<file path="src/rtl/upc_encoder.sv">
// Letter-at-a-time product name encoder: narrows a candidate mask over the
// product table as letters arrive and pulses the matched 3-bit UPC code.
module upc_encoder #(
  parameter int LETTER_W = 5,
  parameter int MAX_LEN  = 6,
  parameter int BLANK    = 26
) (
  input  logic                clk,
  input  logic                reset,
  input  logic [LETTER_W-1:0] letter_in,
  input  logic                letter_valid,
  output logic                letter_ready,
  output logic [2:0]          upc_out,
  output logic                upc_valid,
  output logic                upc_error,
  output logic [2:0]          pos
);

  localparam int N = 6;
  localparam logic [LETTER_W-1:0] B = LETTER_W'(BLANK);
  localparam logic [2:0] LAST_POS = 3'(MAX_LEN - 1);

  // Each word packs its first letter in the least significant field.
  localparam logic [MAX_LEN*LETTER_W-1:0] WORDS [N] = '{
    {B,     5'd18, 5'd6,  5'd20, 5'd17, 5'd3 },  // DRUGS
    {B,     5'd24, 5'd3,  5'd13, 5'd0,  5'd2 },  // CANDY
    {B,     B,     5'd15, 5'd0,  5'd14, 5'd18},  // SOAP
    {5'd4,  5'd13, 5'd14, 5'd7,  5'd15, 5'd8 },  // IPHONE
    {B,     5'd3,  5'd8,  5'd14, 5'd17, 5'd3 },  // DROID
    {B,     B,     5'd18, 5'd3,  5'd4,  5'd11}   // LEDS
  };
  localparam logic [2:0] CODES [N] = '{3'b000, 3'b001, 3'b011, 3'b100, 3'b101, 3'b110};

  typedef enum logic [1:0] {IDLE, COLLECT, DONE} state_t;

  state_t               state;
  logic [N-1:0]         mask;
  logic [N-1:0]         match;
  logic [N-1:0]         mask_next;
  logic [2:0]           pos_idx;
  logic [2:0]           hit_code;
  logic                 hit;
  logic                 accept;
  logic                 illegal;
  logic                 is_blank;
  logic                 term;
  logic [LETTER_W-1:0]  chars [N][MAX_LEN];

  assign pos_idx = (pos <= LAST_POS) ? pos : 3'd0;

  for (genvar gi = 0; gi < N; gi++) begin : g_entry
    for (genvar pj = 0; pj < MAX_LEN; pj++) begin : g_char
      assign chars[gi][pj] = WORDS[gi][pj*LETTER_W +: LETTER_W];
    end
    assign match[gi] = (pos <= LAST_POS) && (chars[gi][pos_idx] == letter_in);
  end

  assign accept    = letter_valid & letter_ready;
  assign illegal   = letter_in > B;
  assign is_blank  = letter_in == B;
  assign mask_next = mask & match;
  assign hit       = (mask_next != '0) && ((mask_next & (mask_next - N'(1))) == '0);

  // A word ends on a blank after at least one letter, or on its last letter.
  assign term = accept && !illegal &&
                ((is_blank && state == COLLECT) || (!is_blank && pos == LAST_POS));

  always_comb begin
    hit_code = '0;
    for (int i = 0; i < N; i++) begin
      if (mask_next[i]) hit_code = hit_code | CODES[i];
    end
  end

  always_ff @(posedge clk) begin
    if (reset) begin
      state        <= IDLE;
      pos          <= '0;
      mask         <= '1;
      upc_out      <= 3'b000;
      upc_valid    <= 1'b0;
      upc_error    <= 1'b0;
      letter_ready <= 1'b1;
    end else begin
      upc_valid <= 1'b0;
      upc_error <= 1'b0;
      case (state)
        IDLE, COLLECT: begin
          if (accept && illegal) begin
            upc_error    <= 1'b1;
            state        <= DONE;
            letter_ready <= 1'b0;
          end else begin
            if (accept && !is_blank) begin
              mask  <= mask_next;
              pos   <= pos + 3'd1;
              state <= COLLECT;
            end
            if (term) begin
              upc_valid    <= hit;
              upc_error    <= !hit;
              if (hit) upc_out <= hit_code;
              state        <= DONE;
              letter_ready <= 1'b0;
            end
          end
        end
        DONE: begin
          state        <= IDLE;
          pos          <= '0;
          mask         <= '1;
          letter_ready <= 1'b1;
        end
        default: state <= IDLE;
      endcase
    end
  end

endmodule
</file>
<file path="config.mk">
export PLATFORM = ihp-sg13g2
export DESIGN_NAME = upc_encoder
export DESIGN_NICKNAME = d
export VERILOG_FILES = /design/src/rtl/upc_encoder.sv
export SDC_FILE = /design/constraint.sdc
export NUM_CORES = 1
export LEC_CHECK = 0
export BUFFER_PORTS_ARGS = -buffer_cell sg13g2_buf_1
export CORE_UTILIZATION = 54
export CTS_CLUSTER_SIZE = 6
export DETAILED_ROUTE_END_ITERATION = 8
export PLACE_DENSITY = 0.77
export RECOVER_POWER = 50
export REMOVE_ABC_BUFFERS = 1
export SETUP_SLACK_MARGIN = 0.5
export SYNTH_ARGS = -nofsm -noshare
export SYNTH_HDL_FRONTEND = slang
export SYNTH_SLANG_ARGS = --single-unit
</file>
<file path="constraint.sdc">
create_clock -name clk -period 1.45 [get_ports clk]
set_input_delay 0.2175 -clock clk [delete_from_list [all_inputs] [get_ports clk]]
set_output_delay 0.2175 -clock clk [all_outputs]
set_load 0.005 [all_outputs]
</file>
# Yosys cells after proc, flatten, opt, wreduce, memory -nomap -nowiden
# Memory sizes are Yosys's and may differ from the RTL's.
# Index checks and enable logic that the tools add are counted.
# word_totals
regBits	17
latchBits	0
mem_bits_rw	0
romBits	240
output_inout_bits	9
mem_count	6
# mem_list
memory	depth	word_bits	rd	rd_ports_with_merged_regs	write_ports	line_no	text
(no name shown)	8	5	1	0	0	55	assign match[gi] = (pos <= LAST_POS) && (chars[gi][pos_idx] == letter_in);
(no name shown)	8	5	1	0	0	55	
(no name shown)	8	5	1	0	0	55	
(no name shown)	8	5	1	0	0	55	
(no name shown)	8	5	1	0	0	55	
(no name shown)	8	5	1	0	0	55	
# classes
addsub	2
n_mul	0
div	0
magnitude_cmp	3
n_eq_ne	13
shift	0
muxes	32
n_bitwise	7
n_reduce_logical	29
# op_table
operator	n
5-bit 2-to-1 mux	12
5-bit == test	6
3-bit 2-to-1 mux	6
1-bit logical AND	13
6-bit bitwise AND	2
6-bit 2-to-1 mux	2
6-bit one-hot mux with 2 select lines	1
2-bit 2-to-1 mux	4
4-bit OR reduction	2
6-bit logical NOT	1
3-bit one-hot mux with 2 select lines	1
6-bit nonzero test	1
6-bit by 1-bit subtractor with 6-bit output (second input constant)	1
5-bit == test (second input constant)	1
5-bit greater-than comparator (second input constant)	1
1-bit 2-to-1 mux	5
4-bit >= comparator (second input constant)	1
2-bit != test (second input constant)	2
3-bit NOT with 4-bit output	1
4-bit AND reduction	1
2-bit OR reduction	2
3-bit by 1-bit adder with 3-bit output (second input constant)	1
3-bit == test (second input constant)	1
3-bit <= comparator (second input constant)	1
other kinds (13)	17

# Logic depth before layout (Yosys ltp)
# Gate-level depths: netlist (run 1).
# depth
word_depth	16
mapped_depth	10
depth_no_buf	8

# Worst setup path before layout (run 1)
# No wires, ideal clock.
# synth_path
path_kind	register -> register
start	register pos[0]
end	register upc_out[0]
setup_time_ps	138
t_arrival_ps	1402
required_ps	1312
slack_ps	-90
path_stages_with_launch	10
cell_sequence	dfrbpq_1 -> buf_8 -> nor2b_2 -> and2_1 -> nand4_1 -> a22oi_1 -> xor2_1 -> a22oi_1 -> or3_1 -> a221oi_1
# synth_between
elab_chain_cells	14
elab_cells_between_ends	49
# synth_rtl
item	line_no	text
start: declaration	16	output logic [2:0] pos
start signal: assignment	96	pos <= pos + 3'd1;
3-bit <= comparator	49, 55	
3-bit 2-to-1 mux	49	assign pos_idx = (pos <= LAST_POS) ? pos : 3'd0;
3-bit NOT with 4-bit output (implied by the code)	55	
memory 8 x 5 bit	-	
5-bit 2-to-1 mux (implied by the code) (2 in series)	55	
5-bit == test	55	
1-bit logical AND	55	
6-bit bitwise AND	61	assign mask_next = mask & match;
6-bit by 1-bit subtractor with 6-bit output / 1-bit 2-to-1 mux (equally long branches)	62, 71	
6-bit bitwise AND / 2-bit 2-to-1 mux (equally long branches)	62, 71	
6-bit logical NOT / 3-bit 2-to-1 mux (equally long branches)	62, 71	
1-bit logical AND / 3-bit 2-to-1 mux (equally long branches)	62, 71	
4-bit AND reduction (no source line) / 3-bit 2-to-1 mux (equally long branches)	-	
end signal: assignment	102	if (hit) upc_out <= hit_code;
end: declaration	13	output logic [2:0] upc_out,
# Parallel ways exist; a longest one is shown, timed or not. The select of a mux whose other input is x is not followed.
# A chain may end at the register's enable or synchronous reset.

# Worst setup path after layout (run 1)
# layout_path
start	register pos[0]
end	register upc_valid
# layout_between
elab_chain_cells	13
elab_cells_between_ends	45
# layout_rtl
item	line_no	text
3-bit <= comparator	49, 55	
3-bit 2-to-1 mux	49	
3-bit NOT with 4-bit output (implied by the code)	55	
memory 8 x 5 bit	-	
5-bit 2-to-1 mux (implied by the code) (2 in series)	55	
5-bit == test	55	
1-bit logical AND	55	
6-bit bitwise AND	61	
6-bit by 1-bit subtractor with 6-bit output	62	assign hit = (mask_next != '0) && ((mask_next & (mask_next - N'(1))) == '0);
6-bit bitwise AND	62	
6-bit logical NOT	62	
1-bit logical AND	62	
end signal: assignment	100	upc_valid <= hit;
end: declaration	14	output logic upc_valid,
# Parallel ways exist; a longest one is shown, timed or not. The select of a mux whose other input is x is not followed.

==> summary.md, run 1 <==
| Metric | Value |
|---|---|
| Setup CP Type | register to register |
| Die area | 11,200 um2 |
| Max Slew Vio Count | 0 |
| R2r setup slk | -320 ps |
| Hold_buf cts | 0 |
| Combinational fraction of design power | 0.306 |
| Most used cell, CP | a22oi_1 |
| Sequential Power Share | 0.502 |
| Sequential area share after synthesis | 0.308 |
| Number of port buffers | 16 |
| H-tree levels | 2 |
| CP startpoint kind | register |
| Vias in the first global route | 1,992 |
| Die W | 106 um |
| Nets | 348 |
| Power Density | 324 nW/um2 |
| Largest net degree at the start of global routing | 9 |
| Synth Flop Type | dfrbpq_1 |
| Number of fill cells | 146 |
| RSZ-0062 raised after global routing | true |
| Slowest CP cell | dfrbpq_2 |
| Most area-hungry cell type in the Yosys netlist | dfrbpq_1 |
| Clock sinks | 17 |
| Hold/Removal Path Class | primary input to register |
| Total number of vias | 2,282 |
| First-pass GRT wire length | 12,100 um |
| Cts bufs inserted | 5 |
| Hold path depth | 2 |
| GP Congestion | 0.456 |
| WL/cell | 25.3 um |
| Distinct cell type count after synthesis | 32 |
| P_leak | 83.4 nW |
| N_diodes | 0 |
| Fraction of layout instances using a drive strength above 1 | 0.199 |
| Via/cell ratio | 6.69 |
| NetSw | 0.351 mW |
| Final TNS setup | -1480 ps |
| Core Region | 4770 um2 |
| Synth Warn # | 1 |
| Area Overhead vs Synth | 51.9% |
| Io pins | 17 |
| Commonest cells post-synth | nand2_1 (23), nor2_1 (18), dfrbpq_1 (17), o21ai_1 (16), inv_1 (12) |
| Grt total ovfl | 0 |
| MaxCap Viol Count | 0 |
| Synth Area per Inst | 12.8 um2 |
| Post-synth top area share | 0.308 |
| P_int | 0.980 mW |
| Routed Antenna Nets | 0 |
| Post-DP HPWL | 4730 um |
| Worst r2r dst | upc_valid$_SDFF_PP0_ |
| Setup ws final | -325 ps |
| DR pass1 iterations | 5 |
| Root Driver | buf_4 |
| Clock Power Share | 0.192 |
| TritonCTS clock tree | built |
| Failing checks | setup timing |
| Cell Rows | 18 |
| Worst Hold Launch | reset |
| Post-route cell area | 4110 um2 |
| Outcome | finished, violations left |
| Fin. Hold Viols | 0 |
| Crit path max fanout | 8 |
| Finish-stage setup viols | 7 |
| Clock Tree Buf Depth | 2 |
| Max VDD drop | 4.82 mV |
| Slew @ Worst Pin | 265 ps |
| Insertion delay to the later sink of the worst-skew pair | 200 ps |
| Skew final | 9.28 ps |
| Top-count cell post-synth | nand2_1 |
| Initial antenna violation count | 0 |
| Tap cells | 0 |
| Relative slew slack | 0.894 |
| Initial Util | 0.567 |
| Max incr delay on CP | 240 ps |
| Switching part of the total | 0.264 |
| Setup WS pre-CTS | -193 ps |
| Fin crit share | 1.22 |
| Worst EP required | 1510 ps |
| Final min period | 1770 ps |
| Largest cells by area after synthesis | dfrbpq_1 (31%), nand2_1 (6.2%), o21ai_1 (5.4%) |
| Mapped cell area | 2710 um2 |
| Power Total | 1.33 mW |
| Placed instance area | 3460 um2 |
| Routed WL | 8620 um |
| Post-Synthesis Cells | 211 |
| Top delay family on crit path | compound AO/OA/AOI/OAI gates |
| Fmax | 564 MHz |
| Worst Path Arrival | 1840 ps |
| DRC Markers | 0 |
| Clock Pin Slew Worst Setup and Hold Paths | 50 ps |
| Hold EP | upc_out[2]$_SDFFE_PP0P_ |
| Setup crit end kind | register |
| Initial DRC Count | 326 |
| Worst R2R Path Depth | 10 |
| Worst Path Buf+Inv | 2 |
| Crit-path cells | buf_8 -> xnor2_1 -> a22oi_1 -> a21o_1 -> a22oi_1 -> xor2_1 -> a22oi_1 -> or3_1 -> buf_1 -> nor2_1 |
| Synth Register Bits | 17 |
| GRT Resource Usage Total | 0.0972 |
| Worst r2r src | pos[0]$_SDFFE_PP0P_ |
| Max-fanout violation count | 0 |
| Chip Height | 106 um |
[layout by cell type (no fill, tap or decap), types with 4 or more instances in the layout]
cell,n
a21o_1,4
a21oi_1,8
a221oi_1,8
a22oi_1,9
and2_1,10
buf_1,83
buf_16,4
buf_2,18
buf_4,10
buf_8,9
dfrbpq_1,14
inv_1,13
mux2_1,4
nand2_1,20
nand2b_1,8
nand3_1,5
nand4_1,7
nor2_1,13
nor2_2,6
nor2b_1,7
nor3_1,6
nor3_2,5
o21ai_1,16
or2_1,5
tiehi,17
xnor2_1,4
xor2_1,4
[cell families (layout without fill, tap and decap cells)]
family	Yosys count	count (layout)	share of synthesized area
simple gates	108	108	0.353
buf+inv	26	140	0.0812
xor+xnor	8	8	0.0429
compound gates	47	47	0.185
flops	17	17	0.308
other cells	1	17	0.00268
mux	4	4	0.0268
[per-layer routing]
| metal | wire length (um) | GRT usage | part of all wire |
|---|---|---|---|
| Metal4 | 1770 | 0.00880 | 0.21 |
| Metal2 | 3590 | 0.264 | 0.42 |
| Metal3 | 3150 | 0.134 | 0.37 |
| Metal5 | 102 | 0 | 0.012 |
[state kept, by name (all words and copies together), names as in the netlist]
name and cells:
state 2, upc_out 3, upc_error 1, letter_ready 1, pos 3, upc_valid 1, mask 6
[final cells by class]
type                       instances  area, um2  area share
inverter                          13       76.2      0.0185
tie                               17        123      0.0300
clock inverter                     3       16.3     0.00397
sequential                        17        838       0.204
clock buffer                       5       72.6      0.0177
timing repair buffer             119       1230       0.300
multi-input combinational        167       1750       0.426
[stage by stage]
| stage | util | std cells | hold WS (ps) |
|---|---|---|---|
| after floorplan | - | 214 | 273 |
| after global placement | 0.726 | 315 | 296 |
| after detailed placement | 0.726 | 315 | 292 |
| after CTS | 0.836 | 337 | 245 |
| after global routing | 0.862 | 341 | 265 |
| final | 0.862 | 341 | 257 |
[how the worst max path moves through the flow]
stage	startpoint	endpoint	slack, ps	cells past startpoint
after global routing	pos[0]$_SDFFE_PP0P_	upc_valid$_SDFF_PP0_	-390	11
after global placement	letter_in[3]	upc_out[0]$_SDFFE_PP0P_	-160	12
after detailed placement	pos[0]$_SDFFE_PP0P_	upc_out[2]$_SDFFE_PP0P_	-190	8
after floorplan	pos[0]$_SDFFE_PP0P_	upc_out[0]$_SDFFE_PP0P_	-240	8
after CTS	pos[2]$_SDFFE_PP0P_	upc_out[2]$_SDFFE_PP0P_	-120	9
final	pos[0]$_SDFFE_PP0P_	upc_valid$_SDFF_PP0_	-320	10
[repair_timing]
item / CTS / global route
endpoints found under the hold margin: 0 / 0
endpoints found under the setup margin: 18 / 18
resized for setup: 45 / 17
pin swaps: 33 / 16
setup buffers: 14 / 4
[power groups by stage]
| stage | Combinational [mW] | Sequential, mW | Clock, mW |
|---|---|---|---|
| after floorplan | 0.156 | 0.678 | 0 |
| after global placement | 0.289 | 0.671 | 0 |
| after detailed placement | 0.295 | 0.673 | 0 |
| after CTS | 0.352 | 0.668 | 0.250 |
| after global routing | 0.438 | 0.671 | 0.280 |
| final | 0.407 | 0.669 | 0.255 |
No activity file was read; power rests on OpenSTA's default activity.
==> run 2, diff against run 1 <==
==> constraint.sdc (replaced) <==
create_clock -name clk -period 1.45 [get_ports clk]
set_input_delay 0.29 -clock clk [delete_from_list [all_inputs] [get_ports clk]]
set_output_delay 0.29 -clock clk [all_outputs]
set_load 0.005 [all_outputs]
==> summary.md, run 2 (synthesis results as in run 1) <==
| Metric | Value |
|---|---|
| MaxCap Viol Count | 0 |
| First-pass GRT wire length | 11,600 um |
| Relative slew slack | 0.893 |
| Core Util, Final | 0.852 |
| Setup crit end kind | register |
| Grt total ovfl | 0 |
| Most frequent cells in the layout | buf_1 (77), buf_2 (23), nand2_1 (18), tiehi (17), o21ai_1 (16) |
| Max incr delay on CP | 240 ps |
| WL/cell | 21.9 um |
| Cts bufs inserted | 5 |
| Io pins | 17 |
| Tap cells | 0 |
| Power Density | 324 nW/um2 |
| TritonCTS clock tree | built |
| Setup CP Type | register to register |
| GP Congestion | 0.481 |
| Insertion delay to the later sink of the worst-skew pair | 190 ps |
| H-tree levels | 2 |
| N_diodes | 0 |
| Biggest regs | mask (6), pos (3), upc_out (3) |
| Clock sinks | 17 |
| GRT Resource Usage Total | 0.0941 |
| Most used cell, CP | buf_2 |
| Setup crit end | upc_out[1]$_SDFFE_PP0P_ |
| Max reg flops | 6 |
| Initial DRC Count | 195 |
| Hold_buf cts | 0 |
| Number of fill cells | 161 |
| Die area | 11,200 um2 |
| Root Driver | buf_4 |
| Die W | 106 um |
| Initial Util | 0.567 |
| Worst r2r src | pos[2]$_SDFFE_PP0P_ |
| Clock Tree Buf Depth | 2 |
| Max-fanout violation count | 0 |
| Clock Pin Slew Worst Setup and Hold Paths | 40 ps |
| Fmax | 582 MHz |
| Fin crit share | 1.19 |
| Hold/Removal Path Class | primary input to register |
| Slowest CP cell | dfrbpq_2 |
| Largest reg by FF count | mask |
| DR pass1 iterations | 4 |
| Slew @ Worst Pin | 269 ps |
| Post-DP HPWL | 4660 um |
| Largest net degree at the start of global routing | 9 |
| Nets | 345 |
| Crit-path cells | buf_8 -> nand3b_1 -> a21oi_1 -> o21ai_1 -> buf_2 -> a22oi_1 -> buf_1 -> buf_2 -> nor3_2 -> a21oi_2 -> or3_1 -> a221oi_1 |
| Routed Antenna Nets | 0 |
| Worst r2r dst | upc_out[1]$_SDFFE_PP0P_ |
| CP Launch Point | pos[2]$_SDFFE_PP0P_ |
| Finish-stage setup viols | 5 |
| Worst EP required | 1500 ps |
| Worst R2R Path Depth | 12 |
| Fin. Hold Viols | 0 |
| Crit path max fanout | 8 |
| Core Region | 4770 um2 |
| Number of port buffers | 16 |
| Max Slew Vio Count | 0 |
| R2r setup slk | -270 ps |
| Area Overhead vs Synth | 50.2% |
| Power Total | 1.32 mW |
| RSZ-0062 raised after global routing | true |
| Fraction of layout instances using a drive strength above 1 | 0.216 |
| Outcome | finished, violations left |
| P_leak | 82.6 nW |
| Metal3 wire len | 2870 um |
| Setup ws final | -268 ps |
| Worst Path Buf+Inv | 4 |
| Final min period | 1720 ps |
| Top delay family on crit path | compound AO/OA/AOI/OAI gates |
| Via/cell ratio | 6.04 |
| Skew final | 5.54 ps |
| DR WL Metal4 | 846 um |
| CP startpoint kind | register |
| Routed WL | 7410 um |
| DRC Markers | 0 |
| DRT Metal2 WL | 3690 um |
| Worst Path Arrival | 1770 ps |
| Initial antenna violation count | 0 |
| Max VDD drop | 2.34 mV |
| Total number of vias | 2,042 |
| WP depth | 12 |
| Chip Height | 106 um |
| Vias in the first global route | 1,942 |
| Cell Rows | 18 |
| Failing checks | setup timing |
| Commonest non-fill, non-tap cell in the layout | buf_1 |
-- run 2: changes by cell type in the layout (fill, tap and decap cells not counted), moves of 2 or more --
cell	before	now
buf_1	83	77
buf_2	18	23
nand2_1	20	18
nand2_2	3	5
-- run 2: metal layers --
| metal | GRT usage | share of wire | up-vias |
|---|---|---|---|
| Metal5 | 0 | 0 | - |
| Metal4 | 0.0106 | 0.11 | 0 |
| Metal3 | 0.129 | 0.39 | 144 |
| Metal2 | 0.254 | 0.50 | 913 |
| Metal1 | - | - | 985 |
-- run 2: worst min-delay path by stage --
stage                                        from                      end  slack [ps]  depth (start not counted)
final                                       reset     upc_valid$_SDFF_PP0_         320                          2
after global placement    upc_out[2]$_SDFFE_PP0P_  upc_out[2]$_SDFFE_PP0P_         300                          2
after global routing                        reset     upc_valid$_SDFF_PP0_         330                          2
after floorplan           upc_out[0]$_SDFFE_PP0P_  upc_out[0]$_SDFFE_PP0P_         280                          2
after CTS                 upc_out[0]$_SDFFE_PP0P_  upc_out[0]$_SDFFE_PP0P_         310                          2
after detailed placement  upc_out[0]$_SDFFE_PP0P_  upc_out[0]$_SDFFE_PP0P_         300                          2
-- run 2: report_power, final --
part,internal [mW],total [mW],switching [mW]
sequential,0.651,0.669,0.0181
clock,0.133,0.249,0.117
combinational,0.198,0.397,0.199
total,0.981,1.32,0.334
-- run 2: layout make-up --
cell class,instances,area (um2),share of cell area
clock inverter,3,16.3,0.00402
multi-input combinational,167,1760,0.433
sequential,17,838,0.206
timing repair buffer,116,1170,0.289
tie,17,123,0.0304
inverter,13,79.8,0.0197
clock buffer,5,72.6,0.0179
-- run 2: metrics by stage --
step / setup WS, ps / std cells / hold WS (ps) / TNS, ps / cell area [um2]
4_1_cts: -142 / 332 / 307 / -569 / 3990
2_1_floorplan: -244 / 214 / 282 / -950 / 2670
3_5_place_dp: -292 / 313 / 295 / -2280 / 3460
3_3_place_gp: -234 / 313 / 297 / -1870 / 3460
6_report: -268 / 338 / 322 / -1210 / 4060
5_1_grt: -381 / 338 / 333 / -1860 / 4060
-- run 2: timing repair --
item,4_1_cts,5_1_grt
endpoints found under the setup margin,20,20
resized for setup,57,8
pin swaps,30,24
setup buffers,11,6
==> run 3, diff against run 2 <==
--- a/config.mk
+++ b/config.mk
@@ -5,11 +5,12 @@
 export SDC_FILE = /design/constraint.sdc
 export NUM_CORES = 1
 export LEC_CHECK = 0
+export ABC_AREA = 1
 export BUFFER_PORTS_ARGS = -buffer_cell sg13g2_buf_1
 export CORE_UTILIZATION = 54
 export CTS_CLUSTER_SIZE = 6
 export DETAILED_ROUTE_END_ITERATION = 8
-export PLACE_DENSITY = 0.77
+export PLACE_DENSITY = 0.78
 export RECOVER_POWER = 50
 export REMOVE_ABC_BUFFERS = 1
 export SETUP_SLACK_MARGIN = 0.5
==> summary.md, run 3 <==
| Metric | Value |
|---|---|
| Power Density | 316 nW/um2 |
| Via/cell ratio | 5.92 |
| Post-synth top area share | 0.315 |
| Post-DP HPWL | 4530 um |
| Distinct cell type count after synthesis | 26 |
| CP Launch Point | pos[2]$_SDFFE_PP0P_ |
| Register area | 838 um2 |
| Failing checks | setup timing |
| Routed WL | 8620 um |
| Synth Flop Type | dfrbpq_1 |
| Fmax | 597 MHz |
| Skew final | 7.70 ps |
| Total number of vias | 2,120 |
| Io pins | 17 |
| Most frequent cells in the layout | buf_1 (81), nand2_1 (38), nand2_2 (23), buf_2 (21), nand3_1 (19) |
| GRT Resource Usage Total | 0.0984 |
| Finish-stage setup viols | 9 |
| DRC Markers | 0 |
| Slew @ Worst Pin | 357 ps |
| Worst R2R Path Depth | 16 |
| Biggest regs | mask (6), pos (3), upc_out (3) |
| Worst EP required | 1510 ps |
| Area Overhead vs Synth | 53.2% |
| Clock Power Share | 0.200 |
| Core Util, Final | 0.856 |
| P_leak | 81.2 nW |
| Setup CP Type | register to register |
| Busiest grt layer | Metal2 |
| Worst Path Arrival | 1740 ps |
| Worst r2r dst | upc_out[0]$_SDFFE_PP0P_ |
| Post-Synthesis Cells | 222 |
| Max VDD drop | 5.22 mV |
| Hold_buf cts | 0 |
| Relative slew slack | 0.858 |
| Largest reg by FF count | mask |
| Final min period | 1680 ps |
| R2r setup slk | -230 ps |
| Vias in the first global route | 1,899 |
| Final TNS setup | -1450 ps |
| Largest net degree at the start of global routing | 8 |
| Initial Util | 0.559 |
| DR pass1 iterations | 5 |
| WL/cell | 24.1 um |
| Die W | 105 um |
| Clock Pin Slew Worst Setup and Hold Paths | 40 ps |
| TritonCTS clock tree | built |
| N_diodes | 0 |
| Hold_ws | 310 ps |
| GR Util Metal4 | 0.00670 |
| Cts bufs inserted | 5 |
| Setup WS pre-CTS | -167 ps |
| MaxCap Viol Count | 0 |
| Top-count cell post-synth | nand2_1 |
| Switching part of the total | 0.265 |
| H-tree levels | 2 |
| Setup ws final | -226 ps |
| Clock Tree Buf Depth | 2 |
| Metal2 global-route usage | 0.270 |
| Nets | 365 |
| Multi-input gate area in the final layout | 1700 um2 |
| Outcome | finished, violations left |
| Cell Rows | 18 |
| NetSw | 0.339 mW |
| Die area | 11,000 um2 |
| Fin crit share | 1.16 |
| Most area-hungry cell type in the Yosys netlist | dfrbpq_1 |
| Number of fill cells | 167 |
| Combinational fraction of design power | 0.281 |
| Grt total ovfl | 0 |
| Clock sinks | 17 |
| Synth Area per Inst | 11.9 um2 |
| Mapped cell area | 2650 um2 |
| GP Congestion | 0.473 |
| First-pass GRT wire length | 12,000 um |
| Sequential area share after synthesis | 0.315 |
| Synth Register Bits | 17 |
| Setup crit end | upc_out[0]$_SDFFE_PP0P_ |
| Commonest cells post-synth | nand2_1 (53), nor2_1 (30), inv_1 (23), nand3_1 (19), dfrbpq_1 (17) |
| Routed Antenna Nets | 0 |
| P_int | 0.940 mW |
| Metal3 usage | 0.135 |
| Initial antenna violation count | 0 |
| Initial DRC Count | 150 |
| Hold/Removal Path Class | primary input to register |
| Synth Warn # | 1 |
| Number of port buffers | 16 |
| Final non-filler cell total | 358 |
| Post-Place Cells | 317 |
| RSZ-0062 raised after global routing | true |
| Largest cells by area after synthesis | dfrbpq_1 (31%), nand2_1 (15%), nor2_1 (8.2%) |
| Core Region | 4740 um2 |
| Crit path max fanout | 7 |
| Insertion delay to the later sink of the worst-skew pair | 190 ps |
| Max reg flops | 6 |
| Chip Height | 105 um |
| Fin. Hold Viols | 0 |
| Max-fanout violation count | 0 |
| Commonest non-fill, non-tap cell in the layout | buf_1 |
| Worst r2r src | pos[2]$_SDFFE_PP0P_ |
| CP startpoint kind | register |
| Fraction of layout instances using a drive strength above 1 | 0.318 |
| Tap cells | 0 |
| Root Driver | buf_4 |
| Max Slew Vio Count | 0 |
| Setup crit end kind | register |
| Sequential Power Share | 0.519 |
-- run 3: cell types whose count changed after synthesis, moves of 7 or more --
cell	delta
inv_1	+11
nand3_1	+14
nor3_1	-7
nand2b_1	-8
a221oi_1	-8
and2_1	-9
nand2_2	+8
nor2_1	+12
nand2_1	+30
-- run 3: stage by stage --
stage          total power, mW  area [um2]
4_1_cts                   1.21        3780
5_1_grt                   1.33        4050
6_report                  1.28        4050
3_5_place_dp             0.908        3310
3_3_place_gp             0.905        3310
2_1_floorplan            0.808        2650
-- run 3: layer usage --
layer | part of all wire | routed length, um
Metal5 | 0.0020 | 17
Metal4 | 0.14 | 1200
Metal3 | 0.38 | 3300
Metal2 | 0.48 | 4100
-- run 3: worst min path at each step --
| stage | start | endpoint | slack [ps] | depth (start not counted) |
|---|---|---|---|---|
| 2_1_floorplan | letter_ready$_SDFFE_PP1P_ | letter_ready$_SDFFE_PP1P_ | 290 | 2 |
| 5_1_grt | reset | upc_valid$_SDFF_PP0_ | 310 | 2 |
| 6_report | reset | upc_valid$_SDFF_PP0_ | 310 | 2 |
| 3_5_place_dp | letter_ready$_SDFFE_PP1P_ | letter_ready$_SDFFE_PP1P_ | 320 | 2 |
| 4_1_cts | reset | pos[2]$_SDFFE_PP0P_ | 310 | 2 |
| 3_3_place_gp | letter_ready$_SDFFE_PP1P_ | letter_ready$_SDFFE_PP1P_ | 300 | 2 |
-- run 3: kinds of logic (layout without fill, tap and decap cells) --
group	count (synthesis)	after routing	synth area share
AOI/OAI and AO/OA	31	31	0.111
DFF	17	17	0.315
xor gates and xnor gates	8	8	0.0439
other	1	17	0.00274
buffers and inverters	31	151	0.106
and+or+nand+nor	134	134	0.422
-- run 3: final cells by class --
class	count	area share
Multi-Input combinational cell	173	0.420
Timing Repair Buffer	117	0.275
Sequential cell	17	0.207
Inverter	26	0.0466
Tie cell	17	0.0305
Clock buffer	5	0.0179
Clock inverter	3	0.00403
-- run 3: power by group through the flow --
stage	Sequential, mW	Clock [mW]	Combinational [mW]
global placement	0.667	0	0.237
CTS	0.663	0.257	0.287
global route	0.666	0.278	0.383
floorplan	0.670	0	0.138
finish	0.664	0.256	0.359
detailed placement	0.668	0	0.240
-- run 3: what timing repair did --
action	in CTS	in global routing
endpoints found under the setup margin	19	18
setup buffers	18	15
hold endpoints to repair	0	0
resized for setup	54	37
pin swaps	16	23
-- run 3: worst max-delay path, cell delays in order, from the launching register on --
cell      delay (ps)
dfrbpq_2         250
buf_2            140
nor2_2            80
inv_1             60
nand3_1          140
nand2_1           70
nand2_2           70
nand2_2           50
nand2b_2          60
nor2_2            90
nand3_1          120
nand2_2           80
nand3_1           80
buf_4            100
nand2_1           40
nand2_1           50
nor2b_1           70
